This design was run with modified .lib files in place of the original ASAP7 PDK's. Gate delays, capacitances and power were changed (see the excerpt below), so these are not the results of the original ASAP7. The PDK's .lef, .gds and wire RC files are unchanged.

### src/rtl/hold_1_mon_pkg.sv
// hold_1_mon_pkg: shared line ids and the hold record layout for hold_1_mon.
package hold_1_mon_pkg;
  localparam int REC_CNT_W = 8;
  localparam logic ID_G = 1'b0;
  localparam logic ID_F = 1'b1;
  typedef struct packed {
    logic                 id;
    logic [REC_CNT_W-1:0] len;
  } rec_t;
endpackage

### src/rtl/hold_1_rec_fifo.sv
// hold_1_rec_fifo: synchronous show-ahead FIFO for hold records.
// Ports: clk, rst (async, active-high); push/din write; pop advances the
// head; head shows the oldest entry (zero when empty); full/empty flags.
// A pop at full frees the slot for a push in the same cycle.
module hold_1_rec_fifo #(
  parameter int W     = 9,
  parameter int DEPTH = 4
) (
  input  logic         clk,
  input  logic         rst,
  input  logic         push,
  input  logic [W-1:0] din,
  input  logic         pop,
  output logic [W-1:0] head,
  output logic         full,
  output logic         empty
);
  localparam int AW = $clog2(DEPTH);
  logic [W-1:0]  mem [DEPTH];
  logic [AW-1:0] wp, rp;
  logic [AW:0]   cnt;
  logic          do_pop, do_push;
  assign full    = cnt == (AW+1)'(DEPTH);
  assign empty   = cnt == '0;
  assign do_pop  = pop && !empty;
  assign do_push = push && (!full || do_pop);
  assign head    = empty ? '0 : mem[rp];
  always_ff @(posedge clk or posedge rst)
    if (rst) begin
      wp  <= '0;
      rp  <= '0;
      cnt <= '0;
    end else begin
      wp  <= wp + AW'(do_push);
      rp  <= rp + AW'(do_pop);
      cnt <= cnt + (AW+1)'(do_push) - (AW+1)'(do_pop);
    end
  always_ff @(posedge clk)
    if (do_push) mem[wp] <= din;
endmodule

### src/rtl/hold_1_mon.sv
// hold_1_mon: measures high runs on lines g and f and streams {id, len} records.
// Ports: clk, rst (async, active-high); g, f held lines; rec_valid/rec_ready
// stream handshake with rec_id (0 = g, 1 = f) and rec_len; ovf sticky drop
// flag cleared by ovf_clr (a same-cycle drop wins).
module hold_1_mon
  import hold_1_mon_pkg::*;
#(
  parameter int CNT_W = 8,
  parameter int DEPTH = 4
) (
  input  logic             clk,
  input  logic             rst,
  input  logic             g,
  input  logic             f,
  output logic             rec_valid,
  input  logic             rec_ready,
  output logic             rec_id,
  output logic [CNT_W-1:0] rec_len,
  output logic             ovf,
  input  logic             ovf_clr
);
  localparam logic [CNT_W-1:0] MAX = '1;
  logic [CNT_W-1:0] cnt_g, cnt_f, len_g, len_f;
  logic             pend_v_g, pend_v_f;
  logic             cap_g, cap_f, push_g, push_f, drop_g, drop_f;
  logic             space, full, empty, pop;
  logic [CNT_W:0]   din, head;
  // A run ends on the first low sample after a nonzero count.
  assign cap_g  = !g && cnt_g != '0;
  assign cap_f  = !f && cnt_f != '0;
  // A same-cycle pop makes room even when the FIFO is full.
  assign space  = !full || pop;
  assign push_g = pend_v_g && space;
  assign push_f = pend_v_f && space && !pend_v_g;
  assign drop_g = cap_g && pend_v_g && !push_g;
  assign drop_f = cap_f && pend_v_f && !push_f;
  assign din    = push_g ? {ID_G, len_g} : {ID_F, len_f};
  assign rec_valid = !empty;
  assign pop       = rec_valid && rec_ready;
  assign {rec_id, rec_len} = head;
  always_ff @(posedge clk or posedge rst)
    if (rst) begin
      cnt_g    <= '0;
      cnt_f    <= '0;
      len_g    <= '0;
      len_f    <= '0;
      pend_v_g <= 1'b0;
      pend_v_f <= 1'b0;
      ovf      <= 1'b0;
    end else begin
      cnt_g    <= g ? (cnt_g == MAX ? cnt_g : cnt_g + 1'b1) : '0;
      cnt_f    <= f ? (cnt_f == MAX ? cnt_f : cnt_f + 1'b1) : '0;
      if (cap_g && !drop_g) len_g <= cnt_g;
      if (cap_f && !drop_f) len_f <= cnt_f;
      pend_v_g <= cap_g || (pend_v_g && !push_g);
      pend_v_f <= cap_f || (pend_v_f && !push_f);
      ovf      <= drop_g || drop_f || (ovf && !ovf_clr);
    end
  hold_1_rec_fifo #(.W(CNT_W + 1), .DEPTH(DEPTH)) u_fifo (
    .clk   (clk),
    .rst   (rst),
    .push  (push_g || push_f),
    .din   (din),
    .pop   (pop),
    .head  (head),
    .full  (full),
    .empty (empty)
  );
endmodule
### config.mk
export PLATFORM = asap7
export DESIGN_NAME = hold_1_mon
export DESIGN_NICKNAME = d
export VERILOG_FILES = /design/src/rtl/hold_1_mon_pkg.sv /design/src/rtl/hold_1_rec_fifo.sv /design/src/rtl/hold_1_mon.sv
export SDC_FILE = /design/constraint.sdc
export NUM_CORES = 1
export LEC_CHECK = 0
export BUFFER_PORTS_ARGS = -buffer_cell BUFx2_ASAP7_75t_R
export CORE_ASPECT_RATIO = 1.25
export CORE_MARGIN = 1
export CORE_UTILIZATION = 45
export CORNER = WC
export CTS_BUF_LIST = BUFx16f_ASAP7_75t_R
export DETAILED_ROUTE_END_ITERATION = 10
export SLEW_MARGIN = 20
export SYNTH_ARGS = -nofsm -noshare
export SYNTH_HDL_FRONTEND = slang
export SYNTH_SLANG_ARGS = --single-unit
export WC_NLDM_LIB_FILES = /design/modified/asap7sc7p5t_AO_RVT_SS_nldm_211120.lib /design/modified/asap7sc7p5t_INVBUF_RVT_SS_nldm_220122.lib /design/modified/asap7sc7p5t_OA_RVT_SS_nldm_211120.lib /design/modified/asap7sc7p5t_SIMPLE_RVT_SS_nldm_211120.lib /design/modified/asap7sc7p5t_SEQ_RVT_SS_nldm_220123.lib
### constraint.sdc
# times in ps, capacitances in fF
create_clock -name clk -period 1500 [get_ports clk]
set_input_delay 150 -clock clk [delete_from_list [all_inputs] [get_ports clk]]
set_output_delay 150 -clock clk [all_outputs]
set_load 5 [all_outputs]
### asap7_excerpts/config.mk
# Excerpt of asap7/config.mk
# A value set with ?= is a default, which the design's own settings replace.
export DONT_USE_CELLS          = *x1p*_ASAP7* *xp*_ASAP7*
export DONT_USE_CELLS          += SDF* ICG*
export MIN_ROUTING_LAYER       ?= M2
export MIN_CLK_ROUTING_LAYER   ?= M4
export MAX_ROUTING_LAYER       ?= M7
### asap7_excerpts/tech.lef
# Excerpt of asap7/lef/asap7_tech_1x_201209.lef
LAYER M1
  TYPE ROUTING ;
  DIRECTION VERTICAL ;
  PITCH 0.036 ;
  WIDTH 0.018 ;
END M1
LAYER M2
  TYPE ROUTING ;
  DIRECTION HORIZONTAL ;
  WIDTH 0.018 ;
  PITCH 0.045 0.036 ;
END M2
LAYER M3
  TYPE ROUTING ;
  DIRECTION VERTICAL ;
  PITCH 0.036 ;
  WIDTH 0.018 ;
END M3
LAYER M4
  TYPE ROUTING ;
  DIRECTION HORIZONTAL ;
  PITCH 0.048 ;
  WIDTH 0.024 ;
END M4
LAYER M5
  TYPE ROUTING ;
  DIRECTION VERTICAL ;
  PITCH 0.048 ;
  WIDTH 0.024 ;
END M5
LAYER M6
  TYPE ROUTING ;
  DIRECTION HORIZONTAL ;
  PITCH 0.064 ;
  WIDTH 0.032 ;
END M6
LAYER M7
  TYPE ROUTING ;
  DIRECTION VERTICAL ;
  PITCH 0.064 ;
  WIDTH 0.032 ;
  TYPE ROUTING ;
  DIRECTION VERTICAL ;
END M7
# Excerpt of asap7/lef/asap7sc7p5t_28_R_1x_220121a.lef
SITE asap7sc7p5t
  CLASS CORE ;
  SIZE 0.054 BY 0.270 ;
END asap7sc7p5t
### asap7_excerpts/setRC.tcl
# Excerpt of asap7/setRC.tcl
# kohm/um and fF/um, for estimates until the routed wires are extracted.
set_layer_rc -layer M2 -resistance 4.62311E-02 -capacitance 1.84542E-01
set_layer_rc -layer M3 -resistance 3.63251E-02 -capacitance 1.53955E-01
set_layer_rc -layer M4 -resistance 2.03083E-02 -capacitance 1.89434E-01
set_layer_rc -layer M5 -resistance 1.93005E-02 -capacitance 1.71593E-01
set_layer_rc -layer M6 -resistance 1.18619E-02 -capacitance 1.76146E-01
set_layer_rc -layer M7 -resistance 1.25311E-02 -capacitance 1.47030E-01
set_wire_rc -signal -resistance 3.23151E-02 -capacitance 1.73323E-01
set_wire_rc -clock -resistance 5.13971E-02 -capacitance 1.44549E-01
### asap7_excerpts/modified/cells.lib
/* modified .lib: these are not the original PDK's values */
/* An excerpt, not the whole library; the values are the modified ones that the flow read. Cells:
   for some kinds of gate, the type with the most instances after synthesis. It also covers part of
   the worst setup path after synthesis. Delay tables are given for some arcs of that path, cut to
   the rows and columns near its slews and loads. Of an arc's conditions, only those that set its
   delay on the path are kept. The other tables are samples, cut to their first index points. Units
   and nominal conditions, the same in each file, are given once. Other cells, attributes and tables
   are omitted. */
/* /design/modified/asap7sc7p5t_AO_RVT_SS_nldm_211120.lib (modified) */
library (asap7sc7p5t_AO_RVT_SS_nldm_211120) {
  delay_model : table_lookup;
  capacitive_load_unit (1,ff);
  leakage_power_unit : "1pW";
  time_unit : "1ps";
  voltage_unit : "1V";
  nom_voltage : 0.63;
  lu_table_template (delay_template_7x7_x1) {
    variable_1 : input_net_transition;
    variable_2 : total_output_net_capacitance;
  }
  power_lut_template (power_template_7x7_x1) {
    variable_1 : input_transition_time;
    variable_2 : total_output_net_capacitance;
  }
  cell (AO21x1_ASAP7_75t_R) {
    area : 0.08748;
    leakage_power () {
      value : 893.519;
    }
    pin (Y) {
      direction : output;
      function : "(A1 * A2) + (B)";
      max_capacitance : 46.08;
      timing () {
        related_pin : "A1";
        timing_sense : positive_unate;
        timing_type : combinational;
        cell_rise (delay_template_7x7_x1) {
          index_1 ("5, 10, 20");
          index_2 ("0.72, 1.44, 2.88");
          values ( \
            "21.5868, 26.1803, 34.6433", \
            "22.6914, 27.2877, 35.7495", \
            "24.828, 29.3942, 37.8588" \
          );
        }
      }
      internal_power () {
        related_pin : "B";
        when : "(!A1 * !A2)";
        rise_power (power_template_7x7_x1) {
          index_1 ("5, 10, 20");
          index_2 ("0.72, 1.44");
          values ( \
            "0.0776134, 0.0801594", \
            "0.0753652, 0.0780098", \
            "0.0712316, 0.0735715" \
          );
        }
      }
    }
    pin (A1) {
      direction : input;
      capacitance : 0.524796;
    }
    pin (A2) {
      direction : input;
      capacitance : 0.538817;
    }
    pin (B) {
      direction : input;
      capacitance : 0.539724;
    }
  }
}
/* /design/modified/asap7sc7p5t_INVBUF_RVT_SS_nldm_220122.lib (modified) */
library (asap7sc7p5t_INVBUF_RVT_SS_nldm_211120) {
  lu_table_template (delay_template_7x7_x1) {
    variable_1 : input_net_transition;
    variable_2 : total_output_net_capacitance;
  }
  cell (BUFx2_ASAP7_75t_R) {
    area : 0.0729;
    leakage_power () {
      value : 1433.28;
    }
    pin (Y) {
      direction : output;
      function : "A";
      max_capacitance : 92.16;
      timing () {
        related_pin : "A";
        timing_sense : positive_unate;
        timing_type : combinational;
        cell_rise (delay_template_7x7_x1) {
          index_1 ("20, 40, 80");
          index_2 ("2.88, 5.76, 11.52");
          values ( \
            "51.7005, 65.9147, 93.3891", \
            "61.734, 75.9614, 103.312", \
            "76.9347, 91.3484, 118.892" \
          );
        }
      }
    }
    pin (A) {
      direction : input;
      capacitance : 0.400135;
    }
  }
  cell (INVx1_ASAP7_75t_R) {
    area : 0.04374;
    leakage_power () {
      value : 544.512;
    }
    pin (Y) {
      direction : output;
      function : "!A";
      max_capacitance : 46.08;
      timing () {
        related_pin : "A";
        timing_sense : negative_unate;
        timing_type : combinational;
        cell_rise (delay_template_7x7_x1) {
          index_1 ("5, 10");
          index_2 ("0.72, 1.44");
          values ( \
            "15.0034, 22.0812", \
            "17.6753, 24.8019" \
          );
        }
      }
    }
    pin (A) {
      direction : input;
      capacitance : 0.428287;
    }
  }
}
/* /design/modified/asap7sc7p5t_OA_RVT_SS_nldm_211120.lib (modified) */
library (asap7sc7p5t_OA_RVT_SS_nldm_211120) {
  lu_table_template (delay_template_7x7_x1) {
    variable_1 : input_net_transition;
    variable_2 : total_output_net_capacitance;
  }
  power_lut_template (power_template_7x7_x1) {
    variable_1 : input_transition_time;
    variable_2 : total_output_net_capacitance;
  }
  cell (OA211x2_ASAP7_75t_R) {
    area : 0.11664;
    leakage_power () {
      value : 1661.09;
    }
    pin (Y) {
      direction : output;
      function : "(A1 * B * C) + (A2 * B * C)";
      max_capacitance : 92.16;
      timing () {
        related_pin : "B";
        timing_sense : positive_unate;
        timing_type : combinational;
        when : "(A1 * A2 * C)";
        cell_fall (delay_template_7x7_x1) {
          index_1 ("10, 20, 40");
          index_2 ("1.44, 2.88");
          values ( \
            "76.1165, 84.8319", \
            "80.6001, 89.3119", \
            "90.4343, 99.1402" \
          );
        }
      }
      internal_power () {
        related_pin : "C";
        when : "(!A1 * A2 * B)";
        rise_power (power_template_7x7_x1) {
          index_1 ("5, 10, 20");
          index_2 ("1.44, 2.88");
          values ( \
            "0.100943, 0.103588", \
            "0.100468, 0.103121", \
            "0.0996324, 0.102496" \
          );
        }
      }
    }
    pin (A1) {
      direction : input;
      capacitance : 0.443468;
    }
    pin (A2) {
      direction : input;
      capacitance : 0.471775;
    }
    pin (B) {
      direction : input;
      capacitance : 0.357643;
    }
    pin (C) {
      direction : input;
      capacitance : 0.367653;
    }
  }
  cell (OA21x2_ASAP7_75t_R) {
    area : 0.10206;
    pin (Y) {
      direction : output;
      function : "(A1 * B) + (A2 * B)";
      max_capacitance : 92.16;
      timing () {
        related_pin : "A2";
        timing_sense : positive_unate;
        timing_type : combinational;
        cell_fall (delay_template_7x7_x1) {
          index_1 ("10, 20, 40");
          index_2 ("1.44, 2.88, 5.76, 11.52");
          values ( \
            "52.5161, 59.928, 72.0926, 93.2795", \
            "56.3461, 63.765, 75.9209, 97.137", \
            "65.0289, 72.4105, 84.2307, 105.423" \
          );
        }
      }
    }
    pin (A1) {
      direction : input;
      capacitance : 0.502745;
    }
    pin (A2) {
      direction : input;
      capacitance : 0.532066;
    }
    pin (B) {
      direction : input;
      capacitance : 0.520976;
    }
  }
}
/* /design/modified/asap7sc7p5t_SIMPLE_RVT_SS_nldm_211120.lib (modified) */
library (asap7sc7p5t_SIMPLE_RVT_SS_nldm_211120) {
  lu_table_template (delay_template_7x7_x1) {
    variable_1 : input_net_transition;
    variable_2 : total_output_net_capacitance;
  }
  cell (AND3x1_ASAP7_75t_R) {
    area : 0.08748;
    leakage_power () {
      value : 648.354;
    }
    pin (Y) {
      direction : output;
      function : "(A * B * C)";
      max_capacitance : 46.08;
      timing () {
        related_pin : "A";
        timing_sense : positive_unate;
        timing_type : combinational;
        cell_rise (delay_template_7x7_x1) {
          index_1 ("5, 10, 20");
          index_2 ("0.72, 1.44");
          values ( \
            "27.5085, 32.5128", \
            "28.5469, 33.5216", \
            "30.9271, 35.9164" \
          );
        }
      }
    }
    pin (A) {
      direction : input;
      capacitance : 0.378581;
    }
    pin (B) {
      direction : input;
      capacitance : 0.352682;
    }
    pin (C) {
      direction : input;
      capacitance : 0.352137;
    }
  }
  cell (NAND2x1_ASAP7_75t_R) {
    area : 0.08748;
    leakage_power () {
      value : 713.93;
    }
    pin (Y) {
      direction : output;
      function : "(!A) + (!B)";
      max_capacitance : 46.08;
      timing () {
        related_pin : "B";
        timing_sense : negative_unate;
        timing_type : combinational;
        cell_fall (delay_template_7x7_x1) {
          index_1 ("40, 80, 160, 320");
          index_2 ("0.72, 1.44");
          values ( \
            "27.1382, 34.897", \
            "34.7389, 45.3821", \
            "43.6943, 58.569", \
            "53.361, 73.6402" \
          );
        }
      }
    }
    pin (A) {
      direction : input;
      capacitance : 0.804662;
    }
    pin (B) {
      direction : input;
      capacitance : 0.804266;
    }
  }
  cell (NOR2x1_ASAP7_75t_R) {
    area : 0.08748;
    leakage_power () {
      value : 933.246;
    }
    pin (Y) {
      direction : output;
      function : "(!A * !B)";
      max_capacitance : 46.08;
      timing () {
        related_pin : "A";
        timing_sense : negative_unate;
        timing_type : combinational;
        cell_rise (delay_template_7x7_x1) {
          index_1 ("5, 10, 20");
          index_2 ("0.72, 1.44");
          values ( \
            "18.5465, 24.7311", \
            "20.7171, 26.9477", \
            "24.4749, 30.752" \
          );
        }
      }
    }
    pin (A) {
      direction : input;
      capacitance : 0.742762;
    }
    pin (B) {
      direction : input;
      capacitance : 0.754967;
    }
  }
  cell (OR3x1_ASAP7_75t_R) {
    area : 0.08748;
    leakage_power () {
      value : 709.027;
    }
    pin (Y) {
      direction : output;
      function : "(A) + (B) + (C)";
      max_capacitance : 46.08;
      timing () {
        related_pin : "A";
        timing_sense : positive_unate;
        timing_type : combinational;
        cell_rise (delay_template_7x7_x1) {
          index_1 ("5, 10");
          index_2 ("0.72, 1.44");
          values ( \
            "27.3361, 34.2613", \
            "29.8143, 36.7736" \
          );
        }
      }
    }
    pin (A) {
      direction : input;
      capacitance : 0.532704;
    }
    pin (B) {
      direction : input;
      capacitance : 0.495576;
    }
    pin (C) {
      direction : input;
      capacitance : 0.496081;
    }
  }
  cell (TIEHIx1_ASAP7_75t_R) {
    area : 0.04374;
    leakage_power () {
      value : 0.82382;
    }
    pin (H) {
      direction : output;
      function : "1";
    }
  }
  cell (XNOR2x2_ASAP7_75t_R) {
    area : 0.16038;
    leakage_power () {
      value : 2820.77;
    }
    pin (Y) {
      direction : output;
      function : "(A * B) + (!A * !B)";
      max_capacitance : 92.16;
      timing () {
        related_pin : "A";
        timing_sense : positive_unate;
        timing_type : combinational;
        when : "B";
        cell_rise (delay_template_7x7_x1) {
          index_1 ("5, 10, 20");
          index_2 ("1.44, 2.88");
          values ( \
            "45.4385, 53.8242", \
            "47.3243, 55.7129", \
            "51.0409, 59.4142" \
          );
        }
      }
    }
    pin (A) {
      direction : input;
      capacitance : 0.685665;
    }
    pin (B) {
      direction : input;
      capacitance : 0.652681;
    }
  }
}
/* /design/modified/asap7sc7p5t_SEQ_RVT_SS_nldm_220123.lib (modified) */
library (asap7sc7p5t_SEQ_RVT_SS_nldm_220123) {
  lu_table_template (delay_template_7x7) {
    variable_1 : input_net_transition;
    variable_2 : total_output_net_capacitance;
  }
  power_lut_template (passive_power_template_7x1) {
    variable_1 : input_transition_time;
  }
  cell (DFFASRHQNx1_ASAP7_75t_R) {
    area : 0.37908;
    leakage_power () {
      value : 1721.89;
    }
    pin (QN) {
      direction : output;
      function : "IQN";
      max_capacitance : 46.08;
      timing () {
        related_pin : "CLK";
        timing_sense : non_unate;
        timing_type : rising_edge;
        cell_rise (delay_template_7x7) {
          index_1 ("5, 10");
          index_2 ("0.72, 1.44, 2.88");
          values ( \
            "68.6241, 76.0231, 88.2922", \
            "70.3003, 77.7127, 89.9783" \
          );
        }
      }
    }
    pin (CLK) {
      direction : input;
      capacitance : 0.347186;
      internal_power () {
        when : "(!D * !RESETN * !SETN * !QN)";
        rise_power (passive_power_template_7x1) {
          index_1 ("5, 10");
          values ( \
            "0.148588, 0.147487" \
          );
        }
      }
    }
    pin (D) {
      direction : input;
      capacitance : 0.422249;
    }
    pin (RESETN) {
      direction : input;
      capacitance : 0.56322;
    }
    pin (SETN) {
      direction : input;
      capacitance : 0.821128;
    }
    ff (IQN,IQNN) {
      clear : "!SETN";
      clocked_on : "CLK";
      next_state : "!D";
      preset : "!RESETN";
    }
  }
}
The following results are with the modified .lib, not the original.
## After elaboration in Yosys (flattened, before gate mapping)

Memory sizes are Yosys's and may differ from the RTL's.
Cells that the tools add are included.
W data, S select, Z words.

- Muxes and demuxes: 8
- $add $sub $neg: 6
- Equal/unequal tests: 5
- Reductions and logical operators: 37

Operators by type and width:

| cell | number |
|---|---|
| $mux W8 | 4 |
| $mux W9 | 2 |
| $logic_and A1 B1 Y1 | 17 |
| $add A8 B1 Y8 const B | 2 |
| $eq A8 B8 Y1 const B | 2 |
| $reduce_bool A8 Y1 | 2 |
| $logic_not A1 Y1 | 10 |
| $logic_or A1 B1 Y1 | 7 |
| $add A2 B1 Y2 | 2 |
| $ne A2 B2 Y1 const B | 2 |
| $add A3 B1 Y3 | 1 |
| $eq A3 B3 Y1 const B | 1 |
| $logic_not A3 Y1 | 1 |
| $sub A3 B1 Y3 | 1 |
| $mux W1 | 2 |

- RAM bits: 36
- Input bits: 6
- Register bits: 42
- Memories: 1
- Logic and storage cells: 67

Memories:

| memory | depth | width | rd ports | clocked after memory_dff | write ports | line | source |
|---|---|---|---|---|---|---|---|
| u_fifo.mem | 4 | 9 | 1 | 0 | 1 | hold_1_rec_fifo.sv:19 | `logic [W-1:0] mem [DEPTH];` |

## Longest topological paths before layout

- Word-level depth: 10
- Gate-level depth with buffers: 7

## Hierarchy

From an unflattened synthesis, not the netlist that was laid out.

- Cells, all modules: 404
- Area, all modules: 58.160 um2

By module, submodules not included:

| module | instances | cells an instance | area each (um2) |
|---|---|---|---|
| hold_1_rec_fifo | 1 | 230 | 31.799 |
| hold_1_mon | 1 | 174 | 26.361 |

## Least setup slack after synthesis

OpenSTA, ideal clock, no wires.

- Kind: reg-to-output
- Start: register u_fifo.rp[0]
- End: output port rec_len[0]
- Slack: 922.1 ps
- Cell stages (with the launch flop): 6
- Arrival time: 427.9 ps
- Path through: DFFASRHQNx1 BUFx2 BUFx2 NAND2x1 OA211x2 OA21x2

- Cells in the longest elaborated chain, start to end: 2

Ends and longest elaborated chain:

| element | line | source |
|---|---|---|
| start: declaration | hold_1_rec_fifo.sv:20 | `logic [AW-1:0] wp, rp;` |
| start signal: assignment | hold_1_rec_fifo.sv:35 | `rp <= rp + AW'(do_pop);` |
| $mem_v2 Z4 W9 | - |  |
| $mux W9 | hold_1_rec_fifo.sv:27 | `assign head = empty ? '0 : mem[rp];` |
| end: declaration | hold_1_mon.sv:18 | `output logic [CNT_W-1:0] rec_len,` |

No other way between the ends.

## Worst setup path in the final report

- Start: register u_fifo.rp[1]
- End: output port rec_len[2]

The elaborated chain is that of the path after synthesis.

## Use of the excerpt's cells after synthesis

Cells by type:

| cell | number | area of all instances (um2) |
|---|---|---|
| AO21x1 | 47 | 4.112 |
| OA211x2 | 44 | 5.132 |
| DFFASRHQNx1 | 42 | 15.921 |
| INVx1 | 36 | 1.575 |
| BUFx2 | 26 | 1.895 |
| NAND2x1 | 25 | 2.187 |
| OA21x2 | 18 | 1.837 |
| AND3x1 | 12 | 1.050 |
| NOR2x1 | 9 | 0.787 |
| OR3x1 | 7 | 0.612 |
| XNOR2x2 | 5 | 0.802 |
| TIEHIx1 | 1 | 0.044 |
| other types (15) | 136 | 22.759 |
| all cells | 408 | 58.714 |

## Cell delays on the worst setup path before layout

OpenSTA, ideal clock, no wires.

- Kind: reg-to-output
- Clock arrival at the launching flip-flop: 0.0 ps

Arcs:

| cell | arc | edge in and out | input transition (ps) | fanout | output load (fF) | arc delay (ps) |
|---|---|---|---|---|---|---|
| DFFASRHQNx1 | CLK to QN | rise to rise | 0.0 | 1 | 0.40 | 63.7 |
| BUFx2 | A to Y | rise to rise | 22.5 | 10 | 6.83 | 72.3 |
| BUFx2 | A to Y | rise to rise | 79.1 | 10 | 8.04 | 101.9 |
| NAND2x1 | B to Y | rise to fall | 93.0 | 1 | 0.35 | 30.4 |
| OA211x2 | B to Y | fall to fall | 37.3 | 1 | 0.53 | 83.6 |
| OA21x2 | A2 to Y | fall to fall | 27.8 | 1 | 5.00 | 76.0 |

- Arrival time: 427.9 ps
- Data required time: 1350.0 ps
- Slack: 922.1 ps

The following results are with the modified .lib, not the original.
==> impl_metrics.ini <==
[run_status]
status = finished, final reports clean

[timing]
max_slew_margin = 0.368
slew_violations = 0
skew_ps = 6.29
worst_slew_pin_slew_ps = 202
hold_viol = 0
fin_crit_sh = 0.471
grt_setup_unrepaired = false
max_freq_mhz = 1420
tns_ps = 0
setup_viol = 0
fin_crit_ps = 706
finalWorstSetupSlack_ps = 794

[critical_path]
path_delay_family = compound AO/OA/AOI/OAI gates
worst_path_max_delay_cell = OA211x2
cp.arrival_ps = 556
path_cells = INVx1, OA211x2, OA21x2, BUFx2
path_max_fanout = 11
critPathRequiredTime_ps = 1350
start_kind = flip-flop
path_buf_inv = 2
endpoint_kind = output pin
worstSetupPathType = reg2out
cpPeakStageDelay_ps = 130

[grt]
grt_max_degree = 43
groute.usage.overall = 0.0700
grt_pass1_wl_um = 1610
grt_pass1_vias = 3254
gr-total-overflow = 0

[clock_tree]
clkSinkCount = 78
htreeDepth = 3
postCtsSetupBuffers = 0
clock_latency_ps = 95
cts.path.max_buffers = 2
ctsResizeCount = 0
cts_tree = built
ctsRootBufferMaster = BUFx16f
path_clk_slew_ps = 22
cts_buffers = 9
cts_hold_buffers = 0

[finish]
mostFrequentLayoutCells = AO21x1, OA211x2, DFFASRHQNx1, TIEHIx1, OAI21x1
final_common_cell = AO21x1
drive_above_1_share = 0.263
area_growth_syn_to_layout_pct = 10.8
fillCellCount = 640
antennaDiodeCount = 0
layout.nets = 446

[synth]
synth_top_cell_by_area = DFFASRHQNx1
ys_seq_area_frac = 0.450
synth_area_leaders = DFFASRHQNx1, DFFHQNx1, OA211x2
netlist.area_leader.share = 0.271
yosysUniqueCellTypes = 27
netlist_instances = 408
syn_area_per_cell_um2 = 0.144
ys_ff_latch = 78
synth_area_um2 = 58.7
yosysWarnings = 1

[floorplan]
start_util = 0.456
dieHeight_um = 14.8
rows = 47
die_x_um = 12.2
fp.dieArea_um2 = 180
io_pins = 17
core_area_um2 = 129

[routing]
via_per_inst = 6.69
drc = 0
drtAntennaViolNets = 0
dr_total_vias = 3606
drtPass1Iterations = 4
drtIter0Drc = 58
routed_wl_um = 997
wl_per_cell_um = 1.85

[placement]
place_hpwl_um = 733
io_buffers = 16
place.gp.congestion = 0.535
pre_cts_ws_ps = 828

[power_and_ir_drop]
p_leak_nw = 392
ir_drop_mv = 1.44
power_density_nw_per_um2 = 3260

[worst_hold_path]
min_path_type = reg2reg

[run]
timing.max_cap.violations = 0
-- where the power goes --
group	switching, W	internal [W]	total [W]	leakage [nW]
combinational	0.0000558	0.0000389	0.0000949	243
sequential	0.0000120	0.0000505	0.0000626	87.6
clock	0.0000183	0.0000361	0.0000544	61.3
-- sequential cells by signal, indices dropped and copies added, names as in the netlist --
register / count
u_fifo.rp: 2
u_fifo.cnt: 3
u_fifo.wp: 2
cnt_g: 8
pend_v_f: 1
pend_v_g: 1
cnt_f: 8
ovf: 1
len_g: 8
u_fifo.mem: 36
len_f: 8
-- per-layer routing --
metal | vias up | track usage | wire length (um)
M1 | 1437 | - | -
M2 | 2052 | 0.153 | 397
M3 | 96 | 0.149 | 534
M4 | 21 | 0.0144 | 44
M5 | 0 | 0.0240 | 20
M6 | 0 | 0 | 0
M7 | - | 0 | 0
-- worst reg2reg max path, delay by kind of cell (launching register included) --
family | cells | stage delay, ps
AOI/OAI and AO/OA | 2 | 263
DFF | 1 | 130
and+or+nand+nor | 2 | 203
-- metrics by stage --
stage,power [W],util,cells,hold slack (ps),instance area (um^2)
after global routing,0.000220,0.505,539,77.2,65.0
after detailed placement,0.000159,0.474,523,74.2,61.0
after floorplan,0.000147,-,449,70.0,60.5
after global placement,0.000157,0.472,521,73.7,60.9
final,0.000212,0.505,539,73.3,65.0
after CTS,0.000213,0.505,539,74.3,65.0
-- path summary, 6_finish.rpt --
path / depth (start not counted) / to / startpoint / slack (ps)
max reg2reg: 4 / u_fifo.mem[3][8] / pend_v_f / 882
max in group asynchronous: 3 / cnt_f[2] / rst / 1325
min: 1 / len_g[0] / len_g[0] / 73
max: 4 / rec_len[2] / u_fifo.rp[1] / 794
min reg2reg: 1 / len_g[0] / len_g[0] / 73
min in group asynchronous: 3 / pend_v_f / rst / 134
-- final cells by class --
class / instances / area, um^2 / share of cell area
Tie cell: 42 / 1.84 / 0.0282
Multi-Input combinational cell: 252 / 26.7 / 0.410
Tap cell: 94 / 2.74 / 0.0421
Clock inverter: 6 / 0.802 / 0.0123
Clock buffer: 10 / 3.21 / 0.0493
Inverter: 36 / 1.60 / 0.0247
Sequential cell: 78 / 26.4 / 0.406
Timing Repair Buffer: 21 / 1.78 / 0.0273
-- kinds of logic (layout without fill, tap and decap cells) --
kind of cell    count (synthesis)  in the layout  synth area share
compound gates                171            171             0.315
simple gates                   76             76             0.125
buf+inv                        77             73            0.0954
xor+xnor                        5              5            0.0137
other cells                     1             42          0.000745
flops                          78             78             0.450
-- cell usage after synthesis (all sizes together) --
cell       instances
OA21              18
AO222              1
TIEHI              1
OR4                3
NAND3              1
DFFASRHQN         42
NOR2               9
OAI21             38
DFFHQN            36
NAND2             31
OR3                7
OR5                2
AO21              47
INV               36
BUF               41
AOI211             2
XNOR2              5
OA211             44
AOI21             21
OR2                4
AND3              12
AND4               7
(Power assumes the default switching activity.)
